$ cat src/rtl/imem_loader.sv
// Streams a length-prefixed big-endian program image into instruction memory,
// holding the CPU until every word has been written.
module imem_loader #(
    parameter int unsigned DEPTH_WORDS = 256,
    parameter logic [31:0] BASE_ADDR   = 32'h0000_0000
) (
    input  logic        clk,
    input  logic        rst_n,
    input  logic        start,
    input  logic        byte_valid,
    input  logic [7:0]  byte_data,
    output logic        byte_ready,
    output logic        imem_we,
    output logic [31:0] imem_addr,
    output logic [31:0] imem_wdata,
    output logic        cpu_hold,
    output logic        done,
    output logic        error
);

    typedef enum logic [2:0] {
        IDLE   = 3'd0,
        LEN_HI = 3'd1,
        LEN_LO = 3'd2,
        DATA   = 3'd3,
        WRITE  = 3'd4,
        DONE   = 3'd5,
        ERR    = 3'd6
    } state_t;

    state_t      state, state_nxt;
    logic [15:0] len;
    logic [15:0] word_idx;
    logic [1:0]  byte_idx;
    logic [31:0] word;

    logic        accept_c;
    logic [15:0] len_lo_c;
    logic [15:0] idx_inc_c;
    logic [31:0] word_shift_c;

    assign accept_c     = byte_valid && byte_ready;
    assign len_lo_c     = {len[15:8], byte_data};
    assign idx_inc_c    = word_idx + 16'd1;
    assign word_shift_c = {word[23:0], byte_data};

    // State register
    always_ff @(posedge clk or negedge rst_n) begin
        if (!rst_n) state <= IDLE;
        else        state <= state_nxt;
    end

    // Next-state decode
    always_comb begin
        state_nxt = state;
        case (state)
            IDLE, DONE, ERR: if (start) state_nxt = LEN_HI;
            LEN_HI:          if (accept_c) state_nxt = LEN_LO;
            LEN_LO: begin
                if (accept_c) begin
                    if (len_lo_c == 16'd0)                state_nxt = DONE;
                    else if (32'(len_lo_c) > DEPTH_WORDS) state_nxt = ERR;
                    else                                  state_nxt = DATA;
                end
            end
            DATA:    if (accept_c && byte_idx == 2'd3) state_nxt = WRITE;
            WRITE:   state_nxt = (idx_inc_c == len) ? DONE : DATA;
            default: state_nxt = IDLE;
        endcase
    end

    // Outputs are decoded from the next state so they line up with the state register
    always_ff @(posedge clk or negedge rst_n) begin
        if (!rst_n) begin
            byte_ready <= 1'b0;
            imem_we    <= 1'b0;
            imem_addr  <= BASE_ADDR;
            imem_wdata <= 32'd0;
            cpu_hold   <= 1'b1;
            done       <= 1'b0;
            error      <= 1'b0;
            len        <= 16'd0;
            word_idx   <= 16'd0;
            byte_idx   <= 2'd0;
            word       <= 32'd0;
        end else begin
            byte_ready <= (state_nxt == LEN_HI) || (state_nxt == LEN_LO) || (state_nxt == DATA);
            imem_we    <= (state_nxt == WRITE);
            cpu_hold   <= (state_nxt != DONE);
            done       <= (state_nxt == DONE);
            error      <= (state_nxt == ERR);

            if (accept_c) begin
                case (state)
                    LEN_HI: len[15:8] <= byte_data;
                    LEN_LO: begin
                        len[7:0] <= byte_data;
                        word_idx <= 16'd0;
                        byte_idx <= 2'd0;
                    end
                    DATA: begin
                        word     <= word_shift_c;
                        byte_idx <= byte_idx + 2'd1;
                        if (byte_idx == 2'd3) begin
                            imem_wdata <= word_shift_c;
                            imem_addr  <= BASE_ADDR + {14'd0, word_idx, 2'b00};
                        end
                    end
                    default: ;
                endcase
            end

            if (state == WRITE) word_idx <= idx_inc_c;
        end
    end

endmodule

$ cat config.mk
export PLATFORM = ihp-sg13g2
export DESIGN_NAME = imem_loader
export DESIGN_NICKNAME = d
export VERILOG_FILES = /design/src/rtl/imem_loader.sv
export SDC_FILE = /design/constraint.sdc
export NUM_CORES = 1
export LEC_CHECK = 0
export BUFFER_PORTS_ARGS = -buffer_cell sg13g2_buf_2
export CORE_MARGIN = 22
export CORE_UTILIZATION = 40
export CTS_BUF_LIST = sg13g2_buf_8
export DETAILED_ROUTE_END_ITERATION = 6
export GPL_ROUTABILITY_DRIVEN = 1
export SKIP_LAST_GASP = 1
export SLEW_MARGIN = 20
export SYNTH_ARGS = -nofsm -noshare
export SYNTH_HDL_FRONTEND = slang
export SYNTH_SLANG_ARGS = --single-unit
$ cat constraint.sdc
create_clock -name clk -period 1.3 [get_ports clk]
set_input_delay 0.325 -clock clk [delete_from_list [all_inputs] [get_ports clk]]
set_output_delay 0.325 -clock clk [all_outputs]
set_load 0.02 [all_outputs]
$ cat ihp-sg13g2_excerpts/config.mk
# From ihp-sg13g2/config.mk (excerpt)
# A value set with ?= is a default, which the design's own settings replace.
export DONT_USE_CELLS += \
sg13g2_lgcp_1 \
sg13g2_sighold \
sg13g2_slgcp_1 \
sg13g2_dfrbp_2
export CORE_MARGIN ?= 17.5
export PLACE_DENSITY ?= 0.65
export MIN_ROUTING_LAYER    ?= Metal2
export MAX_ROUTING_LAYER    ?= Metal5
$ cat ihp-sg13g2_excerpts/tech.lef
# From ihp-sg13g2/lef/sg13g2_tech.lef (excerpt)
LAYER Metal2
  TYPE ROUTING ;
  DIRECTION VERTICAL ;
  PITCH 0.48 ;
  WIDTH 0.20 ;
END Metal2
LAYER Metal3
  TYPE ROUTING ;
  DIRECTION HORIZONTAL ;
  PITCH 0.42 ;
  WIDTH 0.20 ;
END Metal3
LAYER Metal4
  TYPE ROUTING ;
  DIRECTION VERTICAL ;
  PITCH 0.48 ;
  WIDTH 0.20 ;
END Metal4
LAYER Metal5
  TYPE ROUTING ;
  DIRECTION HORIZONTAL ;
  PITCH 0.42 ;
  WIDTH 0.20 ;
END Metal5
# From ihp-sg13g2/lef/sg13g2_stdcell.lef (excerpt)
SITE CoreSite
  CLASS CORE ;
  SIZE 0.48 BY 3.78 ;
END CoreSite
$ cat ihp-sg13g2_excerpts/setRC.tcl
# From ihp-sg13g2/setRC.tcl (excerpt)
# kohm/um and pF/um, for estimates until the routed wires are extracted.
set_layer_rc -layer Metal2 -resistance 2.53519E-03 -capacitance 1.69121E-04
set_layer_rc -layer Metal3 -resistance 1.54329E-03 -capacitance 1.82832E-04
set_layer_rc -layer Metal4 -resistance 6.31424E-04 -capacitance 1.66454E-04
set_layer_rc -layer Metal5 -resistance 6.84051E-04 -capacitance 8.57431E-05
set_wire_rc -signal -resistance 2.07259E-03 -capacitance 1.73072E-04
set_wire_rc -clock -resistance 2.48603E-03 -capacitance 1.44812E-04
$ cat ihp-sg13g2_excerpts/cells.lib
/* Parts of the Liberty data used for synthesis and timing (excerpt, values as in the source). It
   holds, for a selection of cell families, the type with the most instances after synthesis of the
   first run. Some cells of the worst setup path after layout of the first run are included. Some of
   that path's arcs have their delay table, with only the index points near the path's slews and
   loads. Where several tables fit an arc's edges, the slowest sets its delay; tables that set no
   delay on this path are left out. Everything else is left out. */
/* ihp-sg13g2/lib/sg13g2_stdcell_typ_1p20V_25C.lib */
library (sg13g2_stdcell_typ_1p20V_25C) {
  delay_model : table_lookup;
  capacitive_load_unit (1,pf);
  leakage_power_unit : "1pW";
  time_unit : "1ns";
  voltage_unit : "1V";
  input_threshold_pct_fall : 50;
  input_threshold_pct_rise : 50;
  nom_temperature : 25;
  nom_voltage : 1.2;
  output_threshold_pct_fall : 50;
  output_threshold_pct_rise : 50;
  slew_lower_threshold_pct_fall : 20;
  slew_lower_threshold_pct_rise : 20;
  slew_upper_threshold_pct_fall : 80;
  slew_upper_threshold_pct_rise : 80;
  operating_conditions (sg13g2_stdcell_typ_1p20V_25C) {
    process : 1;
    temperature : 25;
    voltage : 1.2;
  }
  lu_table_template (TIMING_DELAY_7x7ds1) {
    variable_1 : input_net_transition;
    variable_2 : total_output_net_capacitance;
  }
  cell (sg13g2_a221oi_1) {
    area : 14.5152;
    pin (Y) {
      direction : "output";
      function : "!((A1*A2)+(B1*B2)+C1)";
      max_capacitance : 0.3;
      timing () {
        related_pin : "B1";
        timing_sense : negative_unate;
        timing_type : combinational;
        when : "(A1 * !A2 * B2 * !C1)";
        cell_rise (TIMING_DELAY_7x7ds1) {
          index_1 ("0.0186, 0.0966, 0.174");
          index_2 ("0.001, 0.0234");
          values ( \
            "0.0954356, 0.296232", \
            "0.122105, 0.32595", \
            "0.141586, 0.351917" \
          );
        }
      }
    }
    pin (A1) {
      direction : "input";
      capacitance : 0.00296655;
    }
    pin (A2) {
      direction : "input";
      capacitance : 0.00300247;
    }
    pin (B1) {
      direction : "input";
      capacitance : 0.00292453;
    }
    pin (B2) {
      direction : "input";
      capacitance : 0.00302059;
    }
    pin (C1) {
      direction : "input";
      capacitance : 0.0028559;
    }
  }
  cell (sg13g2_buf_1) {
    area : 7.2576;
    cell_leakage_power : 110.317;
    pin (X) {
      direction : "output";
      function : "A";
      max_capacitance : 0.3;
      timing () {
        related_pin : "A";
        timing_sense : positive_unate;
        timing_type : combinational;
        cell_rise (TIMING_DELAY_7x7ds1) {
          index_1 ("0.174, 0.3294, 0.6408");
          index_2 ("0.001, 0.0234");
          values ( \
            "0.103788, 0.170779", \
            "0.132908, 0.202704", \
            "0.172056, 0.249008" \
          );
        }
      }
    }
    pin (A) {
      direction : "input";
      capacitance : 0.00226339;
    }
  }
  cell (sg13g2_dfrbpq_1) {
    area : 48.9888;
    cell_leakage_power : 510.516;
    pin (Q) {
      direction : "output";
      function : "IQ";
      max_capacitance : 0.3;
      timing () {
        related_pin : "CLK";
        timing_sense : non_unate;
        timing_type : rising_edge;
        cell_fall (TIMING_DELAY_7x7ds1) {
          index_1 ("0.0186, 0.0966, 0.174");
          index_2 ("0.001, 0.0234");
          values ( \
            "0.154285, 0.209118", \
            "0.191894, 0.246853", \
            "0.217177, 0.272107" \
          );
        }
      }
    }
    pin (CLK) {
      direction : "input";
      capacitance : 0.00276968;
    }
    pin (D) {
      direction : "input";
      capacitance : 0.00141962;
    }
    pin (RESET_B) {
      direction : "input";
      capacitance : 0.00508666;
    }
    ff (IQ,IQN) {
      clear : "RESET_B'";
      clocked_on : "CLK";
      next_state : "D";
    }
  }
  cell (sg13g2_mux2_1) {
    area : 18.144;
    cell_leakage_power : 246.339;
    pin (X) {
      direction : "output";
      function : "(!S*A0)+(S*A1)";
      max_capacitance : 0.3;
      timing () {
        related_pin : "S";
        timing_sense : positive_unate;
        timing_type : combinational;
        when : "(!A0 * A1)";
        cell_fall (TIMING_DELAY_7x7ds1) {
          index_1 ("0.0186, 0.0966");
          index_2 ("0.001, 0.0234");
          values ( \
            "0.108231, 0.174103", \
            "0.13872, 0.20482" \
          );
        }
      }
    }
    pin (A0) {
      direction : "input";
      capacitance : 0.00278055;
    }
    pin (A1) {
      direction : "input";
      capacitance : 0.00288461;
    }
    pin (S) {
      direction : "input";
      capacitance : 0.00505031;
    }
  }
  cell (sg13g2_nor4_2) {
    area : 21.7728;
    pin (Y) {
      direction : "output";
      function : "!(A+B+C+D)";
      max_capacitance : 0.6;
      timing () {
        related_pin : "A";
        timing_sense : negative_unate;
        timing_type : combinational;
        cell_rise (TIMING_DELAY_7x7ds1) {
          index_1 ("0.0186, 0.0966");
          index_2 ("0.001, 0.0468");
          values ( \
            "0.111204, 0.386114", \
            "0.13666, 0.41212" \
          );
        }
      }
    }
    pin (A) {
      direction : "input";
      capacitance : 0.00575888;
    }
    pin (B) {
      direction : "input";
      capacitance : 0.00571716;
    }
    pin (C) {
      direction : "input";
      capacitance : 0.00567206;
    }
    pin (D) {
      direction : "input";
      capacitance : 0.00553397;
    }
  }
  cell (sg13g2_o21ai_1) {
    area : 9.072;
    cell_leakage_power : 126.64;
    pin (Y) {
      direction : "output";
      function : "!((A1+A2)*B1)";
      max_capacitance : 0.3;
    }
    pin (A1) {
      direction : "input";
      capacitance : 0.00337155;
    }
    pin (A2) {
      direction : "input";
      capacitance : 0.0033406;
    }
    pin (B1) {
      direction : "input";
      capacitance : 0.00320963;
    }
  }
}
==> Cells and area after synthesis of the first run, for the excerpt's cell types <==
{ "synth_cells_by_type": {"columns": ["cell_type", "n", "area_um2"], "rows": [
  ["dfrbpq_1", 114, 5584.7],
  ["mux2_1", 89, 1614.8],
  ["o21ai_1", 38, 344.7],
  ["buf_1", 26, 188.7],
  ["nor4_2", 6, 130.6],
  ["a221oi_1", 6, 87.1],
  ["other types (31)", 182, 1986.6],
  ["all cells", 461, 9937.3]
]} }

==> Worst setup path after layout of the first run, arc by arc <==
With extracted wires. A load is pins plus wire; the timer also models wire resistance, so a delay can differ from the table's value at that load.
{ "layout_path_start": {"path_kind": "register -> register", "launch_clk_at_ns": 0.2910} }
{ "layout_path_arcs": {"columns": ["cell_type", "pins", "edge_in_out", "input_wire_delay_ns", "in_slew_ns", "output_load_pF", "cell_delay_ns"], "rows": [
  ["dfrbpq_1", "CLK->Q", "rise->fall", 0.0000, 0.0229, 0.0102, 0.1789],
  ["nor4_2", "A->Y", "fall->rise", 0.0001, 0.0400, 0.0150, 0.2024],
  ["nand4_1", "B->Y", "rise->fall", 0.0003, 0.1805, 0.0108, 0.2032],
  ["buf_2", "A->X", "fall->fall", 0.0002, 0.1623, 0.0082, 0.1278],
  ["mux2_1", "S->X", "fall->fall", 0.0000, 0.0309, 0.0109, 0.1420],
  ["a221oi_1", "B1->Y", "fall->rise", 0.0002, 0.0574, 0.0090, 0.1811],
  ["buf_1", "A->X", "rise->rise", 0.0001, 0.1766, 0.0079, 0.1250],
  ["a21o_1", "B1->X", "rise->rise", 0.0001, 0.0458, 0.0082, 0.0862],
  ["o21ai_1", "B1->Y", "rise->fall", 0.0001, 0.0508, 0.0089, 0.0751]
]} }
{ "layout_capture": {"t_arrival_ns": 1.6139, "required_ns": 1.4624, "slack_ns": -0.1516} }

==> flow_summary.json, run 1 <==
{
  "utilization_pct": 51.6,
  "violations": "max-fanout violations, negative setup slack",
  "grt_pass1_vias": 4500,
  "syn_avg_cell_area_um2": 21.6,
  "wl_metal4_um": 594,
  "drtAntennaViolNets": 0,
  "drive_gt1_share_pct": 24.5,
  "post_drt_wl_per_cell_um": 28.1,
  "clk_path_buf_depth": 3,
  "n_tap_cell": 0,
  "cts-root-buf": "buf_8",
  "drt-total-wl_um": 19500,
  "dp.cells": 616,
  "min_path_type": "in -> async",
  "die_w_um": 202,
  "cts_inserted_buffers": 49,
  "p_sw_share_pct": 24.5,
  "fin_cells": 695,
  "synth_cells": 461,
  "cap_viol_max_count": 0,
  "seq_area_frac_synth_pct": 56.2,
  "worst_r2r_endpoint": "done",
  "grt_max_degree": 17,
  "leakage_nw": 836,
  "die-area_um2": 40700,
  "cp-start-kind": "flop",
  "place_congestion": 0.517,
  "p_clk_share_pct": 26.9,
  "postCtsHoldBufs": 0,
  "hold_viol_final": 0,
  "combPwrFrac_pct": 24.2,
  "rrSetupSlack_ps": -150,
  "crit_path_max_fanout": 2,
  "pin_count": 81,
  "grt_overflow": 0,
  "preCtsSetupSlack_ps": -288,
  "start_util_pct": 40.7,
  "ys_types": 37,
  "vdd_drop_max_mv": 11.6,
  "clk_pin_slew_worst_paths_ps": 20,
  "seqPwrFrac_pct": 48.9,
  "fin_crit_ps": 1450,
  "crit_path_cell_trace": "nor4_2, nand4_1, buf_2, mux2_1, a221oi_1, buf_1, a21o_1, o21ai_1",
  "htreeDepth": 5,
  "status": "finished with violations",
  "cp_num_buf_inv": 2,
  "initialDrtViolationCount": 224,
  "antenna_found_initial": 0,
  "final_nets": 695,
  "finalSetupTns_ps": -852,
  "yosys_warnings": 1,
  "intPower_mw": 11.3,
  "power_density_nw_per_um2": 1190,
  "synth-main-ff-cell": "dfrbpq_1",
  "clock.fmax_ghz": 0.689,
  "setup_viol": 9,
  "viasPerCell": 6.00,
  "cts_tree": "built",
  "diodes": 0,
  "track_usage_pct": 6.45,
  "switchingPower_mw": 3.67,
  "drv_fanout": 1,
  "metal3RoutedLength_um": 8580,
  "grt_pass1_wl_um": 30400,
  "cts_sinks": 114,
  "metal2Wirelength_um": 10300,
  "ys_ff_latch": 114,
  "portBuffers": 64,
  "clk_latency_ps": 300,
  "slowest_delay_ps": 200,
  "cp.arrival_ps": 1610,
  "fin_ws_ps": -152,
  "period_share_pct": 112,
  "slew_violations": 0,
  "r2r-start": "len[15]",
  "critical_path_class": "reg -> reg",
  "critical_path.top_delay_family": "simple AND/OR/NAND/NOR gates",
  "route.detailed.drc": 0,
  "crit_slowest_cell": "nor4_2",
  "startpoint": "len[15]",
  "drt_first_pass_iters": 4,
  "rsz0062_at_grt": "yes",
  "cp-end-kind": "flop",
  "num_rows": 41,
  "max_slew_margin_pct": 89.8,
  "r2r.worst_path.cells": 8,
  "synth.cell_area_um2": 9940,
  "fp.dieH_um": 202,
  "area_growth_pct": 26.7,
  "skew_ps": 5.77,
  "tightest_slew_ps": 257,
  "core-area_um2": 24400,
  "vias": 4169,
  "dp.final_hpwl_um": 14500,
  "required_ps": 1460
}
worst reg2reg max path, stage delays in order (launching register included):
cell and delay, ps:
dfrbpq_1 180, nor4_2 200, nand4_1 200, buf_2 130, mux2_1 140, a221oi_1 180
buf_1 130, a21o_1 90, o21ai_1 80
stage by stage:
step,hold slack [ps],area (um^2),total power [mW]
2_1_floorplan,299,10100,9.72
3_3_place_gp,308,11200,10.8
3_5_place_dp,308,11200,10.9
4_1_cts,285,12500,15.0
5_1_grt,276,12600,15.8
6_report,287,12600,15.0
per-layer routing:
metal   global-route usage [%]  vias up  share of wire (%)
Metal2                    16.2     1929                 53
Metal1                       -     2146                  -
Metal4                       0        0                3.0
Metal5                       0        -                  0
Metal3                    10.2       94                 44
final cells by class:
class,instances,area [um^2]
inverter,12,65.3
clock buffer,49,1160
fill,1316,11800
sequential,114,5600
tie,16,116
clock inverter,14,76.2
timing repair buffer,207,1900
multi-input combinational,283,3690
repair_timing:
action,in CTS,in global routing
gates resized for setup,5,11
setup buffers,5,14
endpoints found under the setup margin,10,10
pin swaps,5,20
synthesized netlist by cell type, types with 2 or more instances:
library cell    n  area, um^2
nor3_2          3        49.0
nand3_1        15         136
nor2_1         16         116
buf_8          10         236
a21oi_1        16         145
mux2_1         89        1610
o21ai_1        38         345
or3_2           2        29.0
nand2_1        16         116
and4_1          2        29.0
inv_1          12        65.3
nor4_1          2        21.8
nand4_1         7        76.2
or2_1           3        27.2
or4_1           2        29.0
xnor2_1        12         174
buf_1          26         189
buf_4           4        58.1
nand3b_1        4        50.8
a221oi_1        6        87.1
or3_1           2        25.4
and2_1          5        45.4
nand2b_1        8        72.6
a22oi_1         5        54.2
nor2b_1         6        54.4
nor3_1          4        36.3
dfrbpq_1      114        5580
xor2_1          5        72.6
nor4_2          6         131
buf_2          10        90.7
a21o_1          5        63.5
state kept, by name, indices dropped and copies added, names as in the netlist:
| register | cells |
|---|---|
| imem_addr | 16 |
| error | 1 |
| word_idx | 16 |
| word | 24 |
| len | 16 |
| byte_ready | 1 |
| cpu_hold | 1 |
| state | 3 |
| imem_we | 1 |
| done | 1 |
| byte_idx | 2 |
| imem_wdata | 32 |
worst max-delay path by stage:
stage | end | slack, ps | cells past startpoint
after detailed placement | byte_ready | -290 | 9
after floorplan | cpu_hold | -20 | 6
final | done | -150 | 8
after global routing | done | -240 | 7
after CTS | done | -120 | 8
after global placement | byte_ready | -260 | 9
power groups by stage:
stage | sequential, mW | combinational (mW) | clock (mW)
2_1_floorplan | 7.49 | 2.24 | 0
3_3_place_gp | 7.36 | 3.47 | 0
3_5_place_dp | 7.38 | 3.55 | 0
4_1_cts | 7.36 | 3.60 | 4.08
5_1_grt | 7.48 | 4.00 | 4.27
6_report | 7.35 | 3.64 | 4.04
placed cells by master, fill, tap and decap left out, types with 6 or more instances in the layout:
master / Yosys / layout
buf_1: 26 / 111
dfrbpq_1: 114 / 108
mux2_1: 89 / 89
buf_2: 10 / 77
buf_8: 10 / 62
o21ai_1: 38 / 38
inv_1: 12 / 26
a21oi_1: 16 / 16
tielo: 1 / 16
nand2_1: 16 / 15
nor2_1: 16 / 15
nand3_1: 15 / 15
xnor2_1: 12 / 12
nand2b_1: 8 / 8
nor4_2: 6 / 7
nand4_1: 7 / 7
nor2b_1: 6 / 6
a221oi_1: 6 / 6
buf_4: 4 / 6
dfrbpq_2: 0 / 6
kinds of logic after synthesis:
logic type,synth area share [%]
DFF,56.2
buffers and inverters,6.88
AOI/OAI and AO/OA,6.99
other,0.0730
and+or+nand+nor,10.9
muxes,16.5
xor gates and xnor gates,2.48
Note: power is estimated with default switching activity, not from simulation.
==> run 2, diff against run 1 <==
--- a/config.mk
+++ b/config.mk
@@ -11,6 +11,7 @@
 export CTS_BUF_LIST = sg13g2_buf_8
 export DETAILED_ROUTE_END_ITERATION = 6
 export GPL_ROUTABILITY_DRIVEN = 1
+export SETUP_SLACK_MARGIN = 0.3
 export SKIP_LAST_GASP = 1
 export SLEW_MARGIN = 20
 export SYNTH_ARGS = -nofsm -noshare
==> run 2 against run 1 <==
The flow still finishes with violations (max-fanout violations, negative setup slack). Largest cell class unchanged. Largest power group unchanged. Total power rose by 1.5%. Clock power barely moved. Register-to-register slack barely moved.
==> flow_summary.json, run 2 (synthesized netlist as in run 1, its figures left out) <==
{
  "final_nets": 714,
  "portBuffers": 64,
  "fill_cells": 1303,
  "grt_overflow": 0,
  "top_regs": "imem_wdata (32), word (24)",
  "cts_inserted_buffers": 49,
  "vdd_drop_max_mv": 10.9,
  "n_tap_cell": 0,
  "final_common_cell": "dfrbpq_1",
  "crit_path_cell_trace": "nand3_1, buf_2, buf_2, o21ai_1, o21ai_1, a221oi_1, or4_1, buf_1, o21ai_1",
  "core-area_um2": 24400,
  "start_util_pct": 40.7,
  "fp.dieH_um": 202,
  "vias": 4232,
  "power_density_nw_per_um2": 1160,
  "cts-root-buf": "buf_8",
  "dp.final_hpwl_um": 14600,
  "drt_first_pass_iters": 4,
  "viasPerCell": 5.93,
  "num_rows": 41,
  "rsz0062_at_grt": "yes",
  "critical_path_class": "reg -> reg",
  "worst_path_most_repeated_cell": "o21ai_1",
  "largest_reg_flops": 32,
  "clk_pin_slew_worst_paths_ps": 20,
  "tightest_slew_ps": 233,
  "antenna_found_initial": 0,
  "cts_sinks": 114,
  "htreeDepth": 5,
  "grt_pass1_vias": 4553,
  "utilization_pct": 54.0,
  "drive_gt1_share_pct": 29.7,
  "cp.arrival_ps": 1630,
  "min_path_type": "in -> async",
  "top_register": "imem_wdata",
  "setup_viol": 9,
  "fin_crit_ps": 1450,
  "fin_ws_ps": -149,
  "skew_ps": 6.55,
  "cap_viol_max_count": 0,
  "initialDrtViolationCount": 182,
  "crit_slowest_cell": "nand3_1",
  "track_usage_pct": 6.74,
  "crit_path_max_fanout": 5,
  "period_share_pct": 111,
  "clk_latency_ps": 300,
  "clock.fmax_ghz": 0.690,
  "finalSetupTns_ps": -748,
  "leakage_nw": 810,
  "grt_pass1_wl_um": 31500,
  "final_cell_mix": "dfrbpq_1 (107), buf_1 (103), buf_2 (92)",
  "timing.hold.ws_ps": 287,
  "route.detailed.drc": 0,
  "cp-start-kind": "flop",
  "area_growth_pct": 32.6,
  "die-area_um2": 40700,
  "diodes": 0,
  "violations": "max-fanout violations, negative setup slack",
  "cts_tree": "built",
  "post_drt_wl_per_cell_um": 28.3,
  "slew_violations": 0,
  "pin_count": 81,
  "place_congestion": 0.516,
  "cp-end-kind": "flop",
  "required_ps": 1480,
  "max_slew_margin_pct": 90.7,
  "total_power_mw": 15.2,
  "design_area_um2": 13200,
  "drv_fanout": 1,
  "postCtsHoldBufs": 0,
  "place_area_um2": 11200,
  "drtAntennaViolNets": 0,
  "slowest_delay_ps": 220,
  "hold_viol_final": 0,
  "grt_max_degree": 17,
  "drt-total-wl_um": 20200,
  "status": "finished with violations",
  "clk_path_buf_depth": 3,
  "die_w_um": 202
}
## run 2: critical path, delay by kind of cell, from the launching register on
family,cells,cell delay (ps)
compound gates,4,450
buf+inv,3,320
flops,1,180
simple gates,2,380
## run 2: final cells by class
| cell class | count | area (um^2) | share of cell area [%] |
|---|---|---|---|
| inverters | 12 | 67.1 | 0.510 |
| clock inverters | 14 | 76.2 | 0.578 |
| repair buffers | 226 | 2420 | 18.4 |
| multi-input cells | 283 | 3740 | 28.4 |
| tie cells | 16 | 116 | 0.881 |
| flip-flops and latches | 114 | 5600 | 42.5 |
| clock buffers | 49 | 1160 | 8.77 |
## run 2: report_power, final
part	internal, mW	switching (mW)
Sequential	6.73	0.627
Combinational	1.98	1.85
Clock	2.78	1.28
## run 2: worst paths after layout
path | from | endpoint | slack, ps | cells past startpoint
max | word_idx[2] | state[2] | -150 | 9
max reg2reg | word_idx[2] | state[2] | -150 | 9
min | rst_n | imem_wdata[9] | 290 | 1
max in group asynchronous | rst_n | imem_wdata[20] | 620 | 3
min in group clk | imem_wdata[28] | imem_wdata[28] | 310 | 1
min reg2reg | imem_wdata[28] | imem_wdata[28] | 310 | 1
## run 2: metal layers
metal	share of wire, %	track usage, %	up-vias	wire length (um)
Metal3	43	10.5	74	8790
Metal4	2.7	0.0216	0	554
Metal1	-	-	2191	-
Metal2	54	17.2	1967	10900
Metal5	0	0	-	0
## run 2: metrics by stage
step	cells	setup WS (ps)
floorplan	476	-15.9
global placement	615	-176
detailed placement	615	-206
CTS	701	-115
global route	714	-265
finish	714	-149
## run 2: timing repair
action / in CTS / in global routing
endpoints found under the setup margin: 111 / 113
resized for setup: 43 / 28
pin swaps: 16 / 20
setup buffers: 23 / 13
